Note: the PDK is modified. The flow below ran on IHP SG13G2 with a modified .lib file, in which the cells' delays, pin capacitances and power were randomly rescaled. The results are therefore not those of the original IHP SG13G2. The other PDK files (.lef, .gds, wire RC) are unchanged.

`src/rtl/traffic_light_ctrl.sv`:
```
// Two-direction traffic light sequencer driven by a synchronised 1 Hz square wave.
// Optional night flashing mode is enabled by defining TRAFFIC_NIGHT_MODE_EN.
module traffic_light_ctrl #(
    parameter int GREEN_S  = 25,
    parameter int YELLOW_S = 3,
    parameter int ALLRED_S = 2,
    parameter int CNT_W    = 8
) (
    input  logic             clk,
    input  logic             rst_n,
    input  logic             clk_1hz,
`ifdef TRAFFIC_NIGHT_MODE_EN
    input  logic             night_mode,
`endif
    output logic [2:0]       ns_light,
    output logic [2:0]       ew_light,
    output logic [CNT_W-1:0] sec_left,
    output logic [2:0]       phase
);

    localparam logic [2:0] NS_GREEN  = 3'd0;
    localparam logic [2:0] NS_YELLOW = 3'd1;
    localparam logic [2:0] ALL_RED_A = 3'd2;
    localparam logic [2:0] EW_GREEN  = 3'd3;
    localparam logic [2:0] EW_YELLOW = 3'd4;
    localparam logic [2:0] ALL_RED_B = 3'd5;
    localparam logic [2:0] FLASH     = 3'd6;

    localparam logic [2:0] LAMP_RED = 3'b100;
    localparam logic [2:0] LAMP_YEL = 3'b010;
    localparam logic [2:0] LAMP_GRN = 3'b001;

    localparam logic [CNT_W-1:0] ALLRED_LOAD = CNT_W'(ALLRED_S);

    logic             sync_p0, sync_p1, prev_p2, tick_p3;
    logic             night_act;
    logic [2:0]       phase_q, phase_d;
    logic [CNT_W-1:0] sec_q, sec_d;
    logic [2:0]       ns_q, ns_d, ew_q, ew_d;

    function automatic logic [CNT_W-1:0] duration(input logic [2:0] ph);
        case (ph)
            NS_GREEN, EW_GREEN:   duration = CNT_W'(GREEN_S);
            NS_YELLOW, EW_YELLOW: duration = CNT_W'(YELLOW_S);
            default:              duration = ALLRED_LOAD;
        endcase
    endfunction

    function automatic logic [2:0] successor(input logic [2:0] ph);
        case (ph)
            NS_GREEN:  successor = NS_YELLOW;
            NS_YELLOW: successor = ALL_RED_A;
            ALL_RED_A: successor = EW_GREEN;
            EW_GREEN:  successor = EW_YELLOW;
            EW_YELLOW: successor = ALL_RED_B;
            default:   successor = NS_GREEN;
        endcase
    endfunction

    // Synchroniser and edge detector; preset high so reset release never looks like a rising edge
    always_ff @(posedge clk or negedge rst_n) begin
        if (!rst_n) begin
            sync_p0 <= 1'b1;
            sync_p1 <= 1'b1;
            prev_p2 <= 1'b1;
            tick_p3 <= 1'b0;
        end else begin
            sync_p0 <= clk_1hz;
            sync_p1 <= sync_p0;
            prev_p2 <= sync_p1;
            tick_p3 <= sync_p1 & ~prev_p2;
        end
    end

`ifdef TRAFFIC_NIGHT_MODE_EN
    logic night_p0, night_p1;
    always_ff @(posedge clk or negedge rst_n) begin
        if (!rst_n) begin
            night_p0 <= 1'b0;
            night_p1 <= 1'b0;
        end else begin
            night_p0 <= night_mode;
            night_p1 <= night_p0;
        end
    end
    assign night_act = night_p1;
`else
    assign night_act = 1'b0;
`endif

    always_ff @(posedge clk or negedge rst_n) begin
        if (!rst_n) begin
            phase_q <= ALL_RED_B;
            sec_q   <= ALLRED_LOAD;
            ns_q    <= LAMP_RED;
            ew_q    <= LAMP_RED;
        end else begin
            phase_q <= phase_d;
            sec_q   <= sec_d;
            ns_q    <= ns_d;
            ew_q    <= ew_d;
        end
    end

    // FLASH (code 6) counts as illegal here; the night-mode override below claims it when enabled
    always_comb begin
        phase_d = phase_q;
        sec_d   = sec_q;
        if (phase_q > ALL_RED_B) begin
            phase_d = ALL_RED_B;
            sec_d   = ALLRED_LOAD;
        end else if (tick_p3) begin
            if (sec_q > CNT_W'(1)) begin
                sec_d = sec_q - CNT_W'(1);
            end else begin
                phase_d = successor(phase_q);
                sec_d   = duration(successor(phase_q));
            end
        end
        if (night_act) begin
            phase_d = FLASH;
            sec_d   = '0;
        end
    end

    always_comb begin
        ns_d = LAMP_RED;
        ew_d = LAMP_RED;
        case (phase_d)
            NS_GREEN:  ns_d = LAMP_GRN;
            NS_YELLOW: ns_d = LAMP_YEL;
            EW_GREEN:  ew_d = LAMP_GRN;
            EW_YELLOW: ew_d = LAMP_YEL;
            FLASH: begin
                if (phase_q != FLASH) begin
                    ns_d = LAMP_YEL;
                    ew_d = LAMP_YEL;
                end else begin
                    ns_d = tick_p3 ? (ns_q ^ LAMP_YEL) : ns_q;
                    ew_d = tick_p3 ? (ew_q ^ LAMP_YEL) : ew_q;
                end
            end
            default: ;
        endcase
    end

    assign phase    = phase_q;
    assign sec_left = sec_q;
    assign ns_light = ns_q;
    assign ew_light = ew_q;

endmodule

```
`config.mk`:
```
export PLATFORM = ihp-sg13g2
export DESIGN_NAME = traffic_light_ctrl
export DESIGN_NICKNAME = d
export VERILOG_FILES = /design/src/rtl/traffic_light_ctrl.sv
export SDC_FILE = /design/constraint.sdc
export NUM_CORES = 1
export LEC_CHECK = 0
export BUFFER_PORTS_ARGS = -buffer_cell sg13g2_buf_1
export CAP_MARGIN = 20
export CORE_AREA = 20 20 83 86
export CTS_BUF_LIST = sg13g2_buf_16
export DETAILED_ROUTE_END_ITERATION = 12
export DIE_AREA = 0 0 103 106
export LIB_FILES = /design/modified/sg13g2_stdcell_typ_1p20V_25C.lib
export PLACE_DENSITY_LB_ADDON = 0.1
export SLEW_MARGIN = 15
export SYNTH_ARGS = -nofsm -noshare
export SYNTH_HDL_FRONTEND = slang
export SYNTH_SLANG_ARGS = --single-unit
```
`constraint.sdc`:
```
create_clock -name clk -period 1.75 [get_ports clk]
set_clock_uncertainty 0.2 [all_clocks]
set_input_delay 0.0875 -clock clk [delete_from_list [all_inputs] [get_ports clk]]
set_output_delay 0.0875 -clock clk [all_outputs]
set_load 0.01 [all_outputs]
```
`ihp-sg13g2_excerpts/config.mk`:
```
# From ihp-sg13g2/config.mk (excerpt)
# A value set with ?= is a default, which the design's own settings replace.
export DONT_USE_CELLS += \
sg13g2_lgcp_1 \
sg13g2_sighold \
sg13g2_slgcp_1 \
sg13g2_dfrbp_2
export IO_PLACER_V ?= Metal2
export IO_PLACER_H ?= Metal3
export CORE_MARGIN ?= 17.5
export PLACE_DENSITY ?= 0.65
export MIN_ROUTING_LAYER    ?= Metal2
export MAX_ROUTING_LAYER    ?= Metal5
```
`ihp-sg13g2_excerpts/tech.lef`:
```
# From ihp-sg13g2/lef/sg13g2_tech.lef (excerpt)
LAYER Metal2
  TYPE ROUTING ;
  DIRECTION VERTICAL ;
  PITCH 0.48 ;
  WIDTH 0.20 ;
END Metal2
LAYER Metal3
  TYPE ROUTING ;
  DIRECTION HORIZONTAL ;
  PITCH 0.42 ;
  WIDTH 0.20 ;
END Metal3
LAYER Metal4
  TYPE ROUTING ;
  DIRECTION VERTICAL ;
  PITCH 0.48 ;
  WIDTH 0.20 ;
END Metal4
LAYER Metal5
  TYPE ROUTING ;
  DIRECTION HORIZONTAL ;
  PITCH 0.42 ;
  WIDTH 0.20 ;
END Metal5
# From ihp-sg13g2/lef/sg13g2_stdcell.lef (excerpt)
SITE CoreSite
  CLASS CORE ;
  SIZE 0.48 BY 3.78 ;
END CoreSite
```
`ihp-sg13g2_excerpts/setRC.tcl`:
```
# From ihp-sg13g2/setRC.tcl (excerpt)
# Resistance in kohm and capacitance in pF, per um of wire. Final timing uses extracted values instead.
set_layer_rc -layer Metal2 -resistance 2.53519E-03 -capacitance 1.69121E-04
set_layer_rc -layer Metal3 -resistance 1.54329E-03 -capacitance 1.82832E-04
set_layer_rc -layer Metal4 -resistance 6.31424E-04 -capacitance 1.66454E-04
set_layer_rc -layer Metal5 -resistance 6.84051E-04 -capacitance 8.57431E-05
set_wire_rc -signal -resistance 2.07259E-03 -capacitance 1.73072E-04
set_wire_rc -clock -resistance 2.48603E-03 -capacitance 1.44812E-04
```
`ihp-sg13g2_excerpts/modified/cells.lib`:
```
/* Modified .lib (not the original IHP SG13G2 values) */
/* An excerpt, not the whole library; the values are the modified ones that the flow read. Cells:
   for some kinds of gate, the type with the most instances after synthesis. Some cells of the worst
   setup path after layout are included. Some of that path's arcs have their delay table, with only
   the index points near the path's slews and loads. Further tables are examples, with their first
   few index points only. Other cells, attributes and tables are omitted. */
/* /design/modified/sg13g2_stdcell_typ_1p20V_25C.lib (modified) */
library (sg13g2_stdcell_typ_1p20V_25C) {
  delay_model : table_lookup;
  capacitive_load_unit (1,pf);
  leakage_power_unit : "1pW";
  time_unit : "1ns";
  voltage_unit : "1V";
  nom_voltage : 1.2;
  power_lut_template (POWER_7x7ds1) {
    variable_1 : input_transition_time;
    variable_2 : total_output_net_capacitance;
  }
  lu_table_template (TIMING_DELAY_7x7ds1) {
    variable_1 : input_net_transition;
    variable_2 : total_output_net_capacitance;
  }
  power_lut_template (passive_POWER_7x1ds1) {
    variable_1 : input_transition_time;
  }
  cell (sg13g2_a21oi_1) {
    area : 9.072;
    cell_leakage_power : 115.622;
    pin (Y) {
      direction : "output";
      function : "!((A1*A2)+B1)";
      timing () {
        related_pin : "A1";
        timing_sense : negative_unate;
        timing_type : combinational;
        cell_rise (TIMING_DELAY_7x7ds1) {
          index_1 ("0.0186, 0.0966, 0.174");
          index_2 ("0.001, 0.0234, 0.039");
          values ( \
            "0.0483175, 0.184064, 0.276798", \
            "0.0748272, 0.217497, 0.310668", \
            "0.0893387, 0.245606, 0.339962" \
          );
        }
      }
      internal_power () {
        related_pin : "B1";
        rise_power (POWER_7x7ds1) {
          index_1 ("0.0186, 0.0966, 0.174");
          index_2 ("0.001, 0.0234, 0.039");
          values ( \
            "0.0015213, 0.00182483, 0.00179683", \
            "0.00148097, 0.00165601, 0.00168859", \
            "0.00158544, 0.00160408, 0.00164444" \
          );
        }
      }
    }
    pin (A1) {
      direction : "input";
      capacitance : 0.00283308;
    }
    pin (A2) {
      direction : "input";
      capacitance : 0.00286652;
    }
    pin (B1) {
      direction : "input";
      capacitance : 0.00270559;
    }
  }
  cell (sg13g2_and2_1) {
    area : 9.072;
    cell_leakage_power : 100.455;
    pin (X) {
      direction : "output";
      function : "(A*B)";
      timing () {
        related_pin : "B";
        timing_sense : positive_unate;
        timing_type : combinational;
        cell_rise (TIMING_DELAY_7x7ds1) {
          index_1 ("0.174, 0.3294");
          index_2 ("0.001, 0.0234");
          values ( \
            "0.157261, 0.247923", \
            "0.196178, 0.290071" \
          );
        }
      }
    }
    pin (A) {
      direction : "input";
      capacitance : 0.00305107;
    }
    pin (B) {
      direction : "input";
      capacitance : 0.00304334;
    }
  }
  cell (sg13g2_buf_2) {
    area : 9.072;
    cell_leakage_power : 163.391;
    pin (X) {
      direction : "output";
      function : "A";
      timing () {
        related_pin : "A";
        timing_sense : positive_unate;
        timing_type : combinational;
        cell_rise (TIMING_DELAY_7x7ds1) {
          index_1 ("0.0186, 0.0966");
          index_2 ("0.001, 0.0468");
          values ( \
            "0.0807384, 0.181731", \
            "0.134652, 0.237201" \
          );
        }
      }
    }
    pin (A) {
      direction : "input";
      capacitance : 0.00254068;
    }
  }
  cell (sg13g2_dfrbpq_1) {
    area : 48.9888;
    cell_leakage_power : 316.52;
    pin (Q) {
      direction : "output";
      function : "IQ";
      timing () {
        related_pin : "CLK";
        timing_sense : non_unate;
        timing_type : rising_edge;
        cell_rise (TIMING_DELAY_7x7ds1) {
          index_1 ("0.0186, 0.0966, 0.174");
          index_2 ("0.001, 0.0234, 0.039");
          values ( \
            "0.134428, 0.190538, 0.22779", \
            "0.166739, 0.223344, 0.260695", \
            "0.188815, 0.245315, 0.282657" \
          );
        }
      }
    }
    pin (CLK) {
      direction : "input";
      capacitance : 0.0026035;
      internal_power () {
        rise_power (passive_POWER_7x1ds1) {
          index_1 ("0.0186, 0.0966");
          values ( \
            "0.00706995, 0.00682272" \
          );
        }
      }
    }
    pin (D) {
      direction : "input";
      capacitance : 0.00133444;
    }
    pin (RESET_B) {
      direction : "input";
      capacitance : 0.00478146;
    }
    ff (IQ,IQN) {
      clear : "RESET_B'";
      clocked_on : "CLK";
      next_state : "D";
    }
  }
  cell (sg13g2_inv_1) {
    area : 5.4432;
    cell_leakage_power : 34.0217;
    pin (Y) {
      direction : "output";
      function : "!(A)";
      timing () {
        related_pin : "A";
        timing_sense : negative_unate;
        timing_type : combinational;
        cell_rise (TIMING_DELAY_7x7ds1) {
          index_1 ("0.0186, 0.0966, 0.174");
          index_2 ("0.001, 0.0234");
          values ( \
            "0.0296132, 0.122252", \
            "0.0573601, 0.183426", \
            "0.0712214, 0.231883" \
          );
        }
      }
    }
    pin (A) {
      direction : "input";
      capacitance : 0.0025807;
    }
  }
  cell (sg13g2_mux2_1) {
    area : 18.144;
    cell_leakage_power : 160.12;
    pin (X) {
      direction : "output";
      function : "(!S*A0)+(S*A1)";
      timing () {
        related_pin : "A0";
        timing_sense : positive_unate;
        timing_type : combinational;
        cell_rise (TIMING_DELAY_7x7ds1) {
          index_1 ("0.0186, 0.0966");
          index_2 ("0.001, 0.0234, 0.039");
          values ( \
            "0.0692086, 0.131073, 0.169959", \
            "0.100319, 0.162475, 0.201445" \
          );
        }
      }
      internal_power () {
        related_pin : "S";
        rise_power (POWER_7x7ds1) {
          index_1 ("0.0186, 0.0966, 0.174");
          index_2 ("0.001, 0.0234");
          values ( \
            "0.00689835, 0.0071876", \
            "0.00682893, 0.00710351", \
            "0.00680521, 0.00702599" \
          );
        }
      }
    }
    pin (A0) {
      direction : "input";
      capacitance : 0.00264152;
    }
    pin (A1) {
      direction : "input";
      capacitance : 0.00274038;
    }
    pin (S) {
      direction : "input";
      capacitance : 0.00479779;
    }
  }
  cell (sg13g2_nand3_1) {
    area : 9.072;
    cell_leakage_power : 51.439;
    pin (Y) {
      direction : "output";
      function : "!(A*B*C)";
    }
    pin (A) {
      direction : "input";
      capacitance : 0.00296616;
    }
    pin (B) {
      direction : "input";
      capacitance : 0.00309977;
    }
    pin (C) {
      direction : "input";
      capacitance : 0.00306855;
    }
  }
  cell (sg13g2_nand4_1) {
    area : 10.8864;
    pin (Y) {
      direction : "output";
      function : "!(A*B*C*D)";
      timing () {
        related_pin : "B";
        timing_sense : negative_unate;
        timing_type : combinational;
        cell_fall (TIMING_DELAY_7x7ds1) {
          index_1 ("0.174, 0.3294");
          index_2 ("0.0234, 0.039, 0.0648");
          values ( \
            "0.264856, 0.370118, 0.542643", \
            "0.311804, 0.42146, 0.59598" \
          );
        }
      }
    }
    pin (A) {
      direction : "input";
      capacitance : 0.00295716;
    }
    pin (B) {
      direction : "input";
      capacitance : 0.00310065;
    }
    pin (C) {
      direction : "input";
      capacitance : 0.00311994;
    }
    pin (D) {
      direction : "input";
      capacitance : 0.00308932;
    }
  }
  cell (sg13g2_nor2_1) {
    area : 7.2576;
    cell_leakage_power : 72.9727;
    pin (Y) {
      direction : "output";
      function : "!(A+B)";
    }
    pin (A) {
      direction : "input";
      capacitance : 0.00383126;
    }
    pin (B) {
      direction : "input";
      capacitance : 0.00367802;
    }
  }
  cell (sg13g2_nor2b_1) {
    area : 9.072;
    pin (Y) {
      direction : "output";
      function : "!(A+!B_N)";
      timing () {
        related_pin : "B_N";
        timing_sense : positive_unate;
        timing_type : combinational;
        cell_rise (TIMING_DELAY_7x7ds1) {
          index_1 ("0.0186, 0.0966, 0.174");
          index_2 ("0.0234, 0.039");
          values ( \
            "0.168655, 0.243185", \
            "0.196698, 0.271456", \
            "0.214743, 0.289474" \
          );
        }
      }
    }
    pin (A) {
      direction : "input";
      capacitance : 0.00368358;
    }
    pin (B_N) {
      direction : "input";
      capacitance : 0.00285507;
    }
  }
  cell (sg13g2_o21ai_1) {
    area : 9.072;
    cell_leakage_power : 89.9144;
    pin (Y) {
      direction : "output";
      function : "!((A1+A2)*B1)";
      timing () {
        related_pin : "A1";
        timing_sense : negative_unate;
        timing_type : combinational;
        cell_rise (TIMING_DELAY_7x7ds1) {
          index_1 ("0.0186, 0.0966, 0.174");
          index_2 ("0.001, 0.0234");
          values ( \
            "0.0962518, 0.322023", \
            "0.137302, 0.368686", \
            "0.163993, 0.408622" \
          );
        }
      }
    }
    pin (A1) {
      direction : "input";
      capacitance : 0.0030344;
    }
    pin (A2) {
      direction : "input";
      capacitance : 0.00300654;
    }
    pin (B1) {
      direction : "input";
      capacitance : 0.00288867;
    }
  }
  cell (sg13g2_xnor2_1) {
    area : 14.5152;
    cell_leakage_power : 200.61;
    pin (Y) {
      direction : "output";
      function : "!(A^B)";
      timing () {
        related_pin : "B";
        timing_sense : non_unate;
        timing_type : combinational;
        cell_rise (TIMING_DELAY_7x7ds1) {
          index_1 ("0.174, 0.3294");
          index_2 ("0.001, 0.0234");
          values ( \
            "0.139781, 0.375746", \
            "0.175812, 0.465747" \
          );
        }
      }
    }
    pin (A) {
      direction : "input";
      capacitance : 0.00635262;
    }
    pin (B) {
      direction : "input";
      capacitance : 0.00574979;
    }
  }
}
```
(results with the modified .lib)
Cells and area after synthesis, for the excerpt's cell types
- instances and area (cell ; count ; area (µm²)):
    dfrbpq_1 ; 21 ; 1028.8
    inv_1 ; 12 ; 65.3
    a21oi_1 ; 9 ; 81.6
    nand3_1 ; 7 ; 63.5
    nor2_1 ; 7 ; 50.8
    o21ai_1 ; 6 ; 54.4
    nand4_1 ; 5 ; 54.4
    mux2_1 ; 4 ; 72.6
    and2_1 ; 4 ; 36.3
    buf_2 ; 3 ; 27.2
    nor2b_1 ; 3 ; 27.2
    xnor2_1 ; 1 ; 14.5
    types not in the excerpt (13) ; 24 ; 259.5
    total ; 106 ; 1836.2

Worst setup path after layout, arc by arc
With extracted wires. A load is pins plus wire; the timer also models wire resistance, so a delay can differ from the table's value at that load.
- kind: reg-to-reg
- launch clock arrival: 0.1980 ns
- arc by arc (cell ; timing arc ; edge in and out ; input wire delay (ns) ; input slew (ns) ; load capacitance (pF) ; arc delay (ns)):
    dfrbpq_1 ; CLK->Q ; rise->rise ; 0.0000 ; 0.0311 ; 0.0204 ; 0.1882
    nor2b_1 ; B_N->Y ; rise->rise ; 0.0002 ; 0.0776 ; 0.0253 ; 0.1990
    nand4_1 ; B->Y ; rise->fall ; 0.0002 ; 0.1829 ; 0.0274 ; 0.2944
    xnor2_1 ; B->Y ; fall->rise ; 0.0003 ; 0.2777 ; 0.0120 ; 0.2979
    and2_1 ; B->X ; rise->rise ; 0.0001 ; 0.2494 ; 0.0034 ; 0.1862
- data arrival time: 1.3646 ns
- required time: 1.6445 ns
- path slack: 0.2799 ns

(results with the modified .lib)
==> impl_metrics.yaml <==
yosys:
  yosysMostFrequentCell: "dfrbpq_1"
  syn_nets: 109
  yosys-top-cells-area: "dfrbpq_1 (56%), a21oi_1 (4.4%), mux2_1 (4.0%)"
  synth_cell_type_count: 25
  synth_flop_cell: "dfrbpq_1"
  synth_top_cell_area_share: 0.560
  yosysWarnings: 1
  syn_area_um2: 1840
  syn_area_per_cell_um2: 17.3
  ys_ff_latch: 21
  ys_seq_area_frac: 0.560
  yosys-top-cells-count: "dfrbpq_1 (21), inv_1 (12), a21oi_1 (9)"
  synthCells: 106
  synth_area_leader_cell: "dfrbpq_1"
worst_setup_path:
  start_kind: "flop"
  critPathCaptureType: "flop"
  path_max_fanout: 6
  reg2regPathDepth: 4
  crit_type: "flop to flop"
  cp_data_required_time_ns: 1.64
  rr_startpoint: "sec_left[1]"
  rr_endpoint: "ns_light[1]"
  r2r_slack_ns: 0.28
  cp_data_arrival_time_ns: 1.36
detailed_routing:
  vias_per_cell: 5.94
  antenna_left: 0
  drc: 0
  routed.top_layer: "Metal4"
  route.metal4.wl_um: 69
  wl_per_cell_um: 22.8
  dr_total_vias: 825
  route.metal3.wl_um: 1360
  routed_wl_um: 3160
  wl_metal2_um: 1740
  dr.pass1.iters: 4
  drtIter0Drc: 40
finish:
  fin_util: 0.603
  area_growth_pct: 24.0
  n_antenna_cell: 0
  fin_nets: 141
  drive_above_1_share: 0.0647
clock_network:
  clk_latency_ns: 0.20
  cts_buffer_depth: 2
  clock-sinks: 21
  cts.repair.resized: 0
  path_clk_slew_ns: 0.03
  cts_inserted_buffers: 5
  cts_setup_buffers: 0
  cts.htree.levels: 2
  root_buffer: "buf_16"
  cts_tree: "done"
  cts_hold_buf: 3
timing:
  relSlewSlack: 0.887
  slew_viol_final: 0
  min_period_ns: 1.47
  fin_crit_sh: 0.840
  report.final.setup_viol: 0
  finalSetupTns_ns: 0
  hold_viol_final: 0
  worst_pin_slew_ns: 0.283
  drv_fanout: 0
  fmax_ghz: 0.680
  rsz0062_at_grt: "no"
grt:
  antenna_found_initial: 0
  grt_pass1_wl_um: 5410
  grt_max_degree: 9
  groute.usage.overall: 0.0465
  grt_pass1_vias: 871
  gr-total-overflow: 0
power:
  power_uw: 1490
  p_leak_uw: 0.0653
  powerDensity_nw_per_um2: 655
  worst_ir_drop_vdd_uv: 4070
floorplan:
  ioPinCount: 20
  start_util: 0.487
  die_y_um: 106
  rows: 16
  core_area_um2: 3770
  dieWidth_um: 103
  dieArea_um2: 10900
  tap_cells: 0
placed_design:
  io_buffers: 19
  dp_hpwl_um: 2390
  place.gp.congestion: 0.472
hold_path:
  hold_depth: 1
  holdPathEnd: "tick_p3"
  hp-start: "sync_p1"
  hp-class: "flop to flop"
run_status:
  status: "finished clean"
flow_run:
  cap_violations: 0
## cell usage in the layout, fill, tap and decap left out, types with 2 or more instances in the layout
cell type and n:
a21oi_1 9, nand2_1 6, buf_16 5, nor2_1 7, nor3_1 3, a21o_1 2
nand2b_1 3, o21ai_1 6, dfrbpq_1 21, and2_1 4, nor2b_1 3, dlygate4sd3_1 3
nand4_1 5, mux2_1 4, nand3_1 7, buf_1 25, a221oi_1 2, inv_1 15
## per-stage QoR
| step | worst slack, ns | hold slack (ns) | area, um^2 | std cells |
|---|---|---|---|---|
| global placement | 0.396 | -0.0400 | 1980 | 128 |
| detailed placement | 0.328 | -0.0424 | 1980 | 128 |
| floorplan | 0.503 | -0.0589 | 1840 | 106 |
| finish | 0.280 | 0.00693 | 2280 | 139 |
| global route | 0.131 | 0.0187 | 2280 | 139 |
| CTS | 0.281 | 0.0136 | 2280 | 139 |
## registers in the layout (all words and copies together), names as in the netlist
register  count
tick_p3       1
sync_p0       1
ew_light      3
sync_p1       1
phase         3
ns_light      3
prev_p2       1
sec_left      8
## worst max-delay path, stage by stage, from the launching register on
cell,delay [ns]
dfrbpq_1,0.19
nor2b_1,0.20
nand4_1,0.29
xnor2_1,0.30
and2_1,0.19
## layout make-up
type | count | area, um^2
Multi-Input combinational cell | 69 | 700
Timing Repair Buffer | 29 | 240
Fill cell | 209 | 1500
Sequential cell | 21 | 1030
Clock buffer | 5 | 227
Inverter | 12 | 65.3
Clock inverter | 3 | 16.3
## logic make-up after synthesis
logic type                count (synthesis)  synth area share
and+or+nand+nor                          45             0.230
muxes                                     4            0.0395
AOI/OAI and AO/OA                        19             0.104
buffers and inverters                    16            0.0583
xor gates and xnor gates                  1           0.00791
DFF                                      21             0.560
## report_power, final
group | total (uW) | internal, uW | switching (uW)
Combinational | 443 | 139 | 304
Sequential | 642 | 553 | 88.4
Clock | 408 | 265 | 143
Total | 1490 | 957 | 535
## per-layer routing
metal,vias to the layer above,global-route usage
Metal5,-,0
Metal4,0,0
Metal3,14,0.0671
Metal2,366,0.128
Metal1,445,-
## worst max path at each step
stage,start,to,cells past startpoint
2_1_floorplan,sec_left[3],ew_light[0],4
3_3_place_gp,sec_left[1],ew_light[0],4
3_5_place_dp,sec_left[1],ew_light[0],4
4_1_cts,sec_left[1],ns_light[1],4
5_1_grt,sec_left[1],ns_light[1],4
6_report,sec_left[1],ns_light[1],4
No activity file was read; power rests on OpenSTA's default activity.
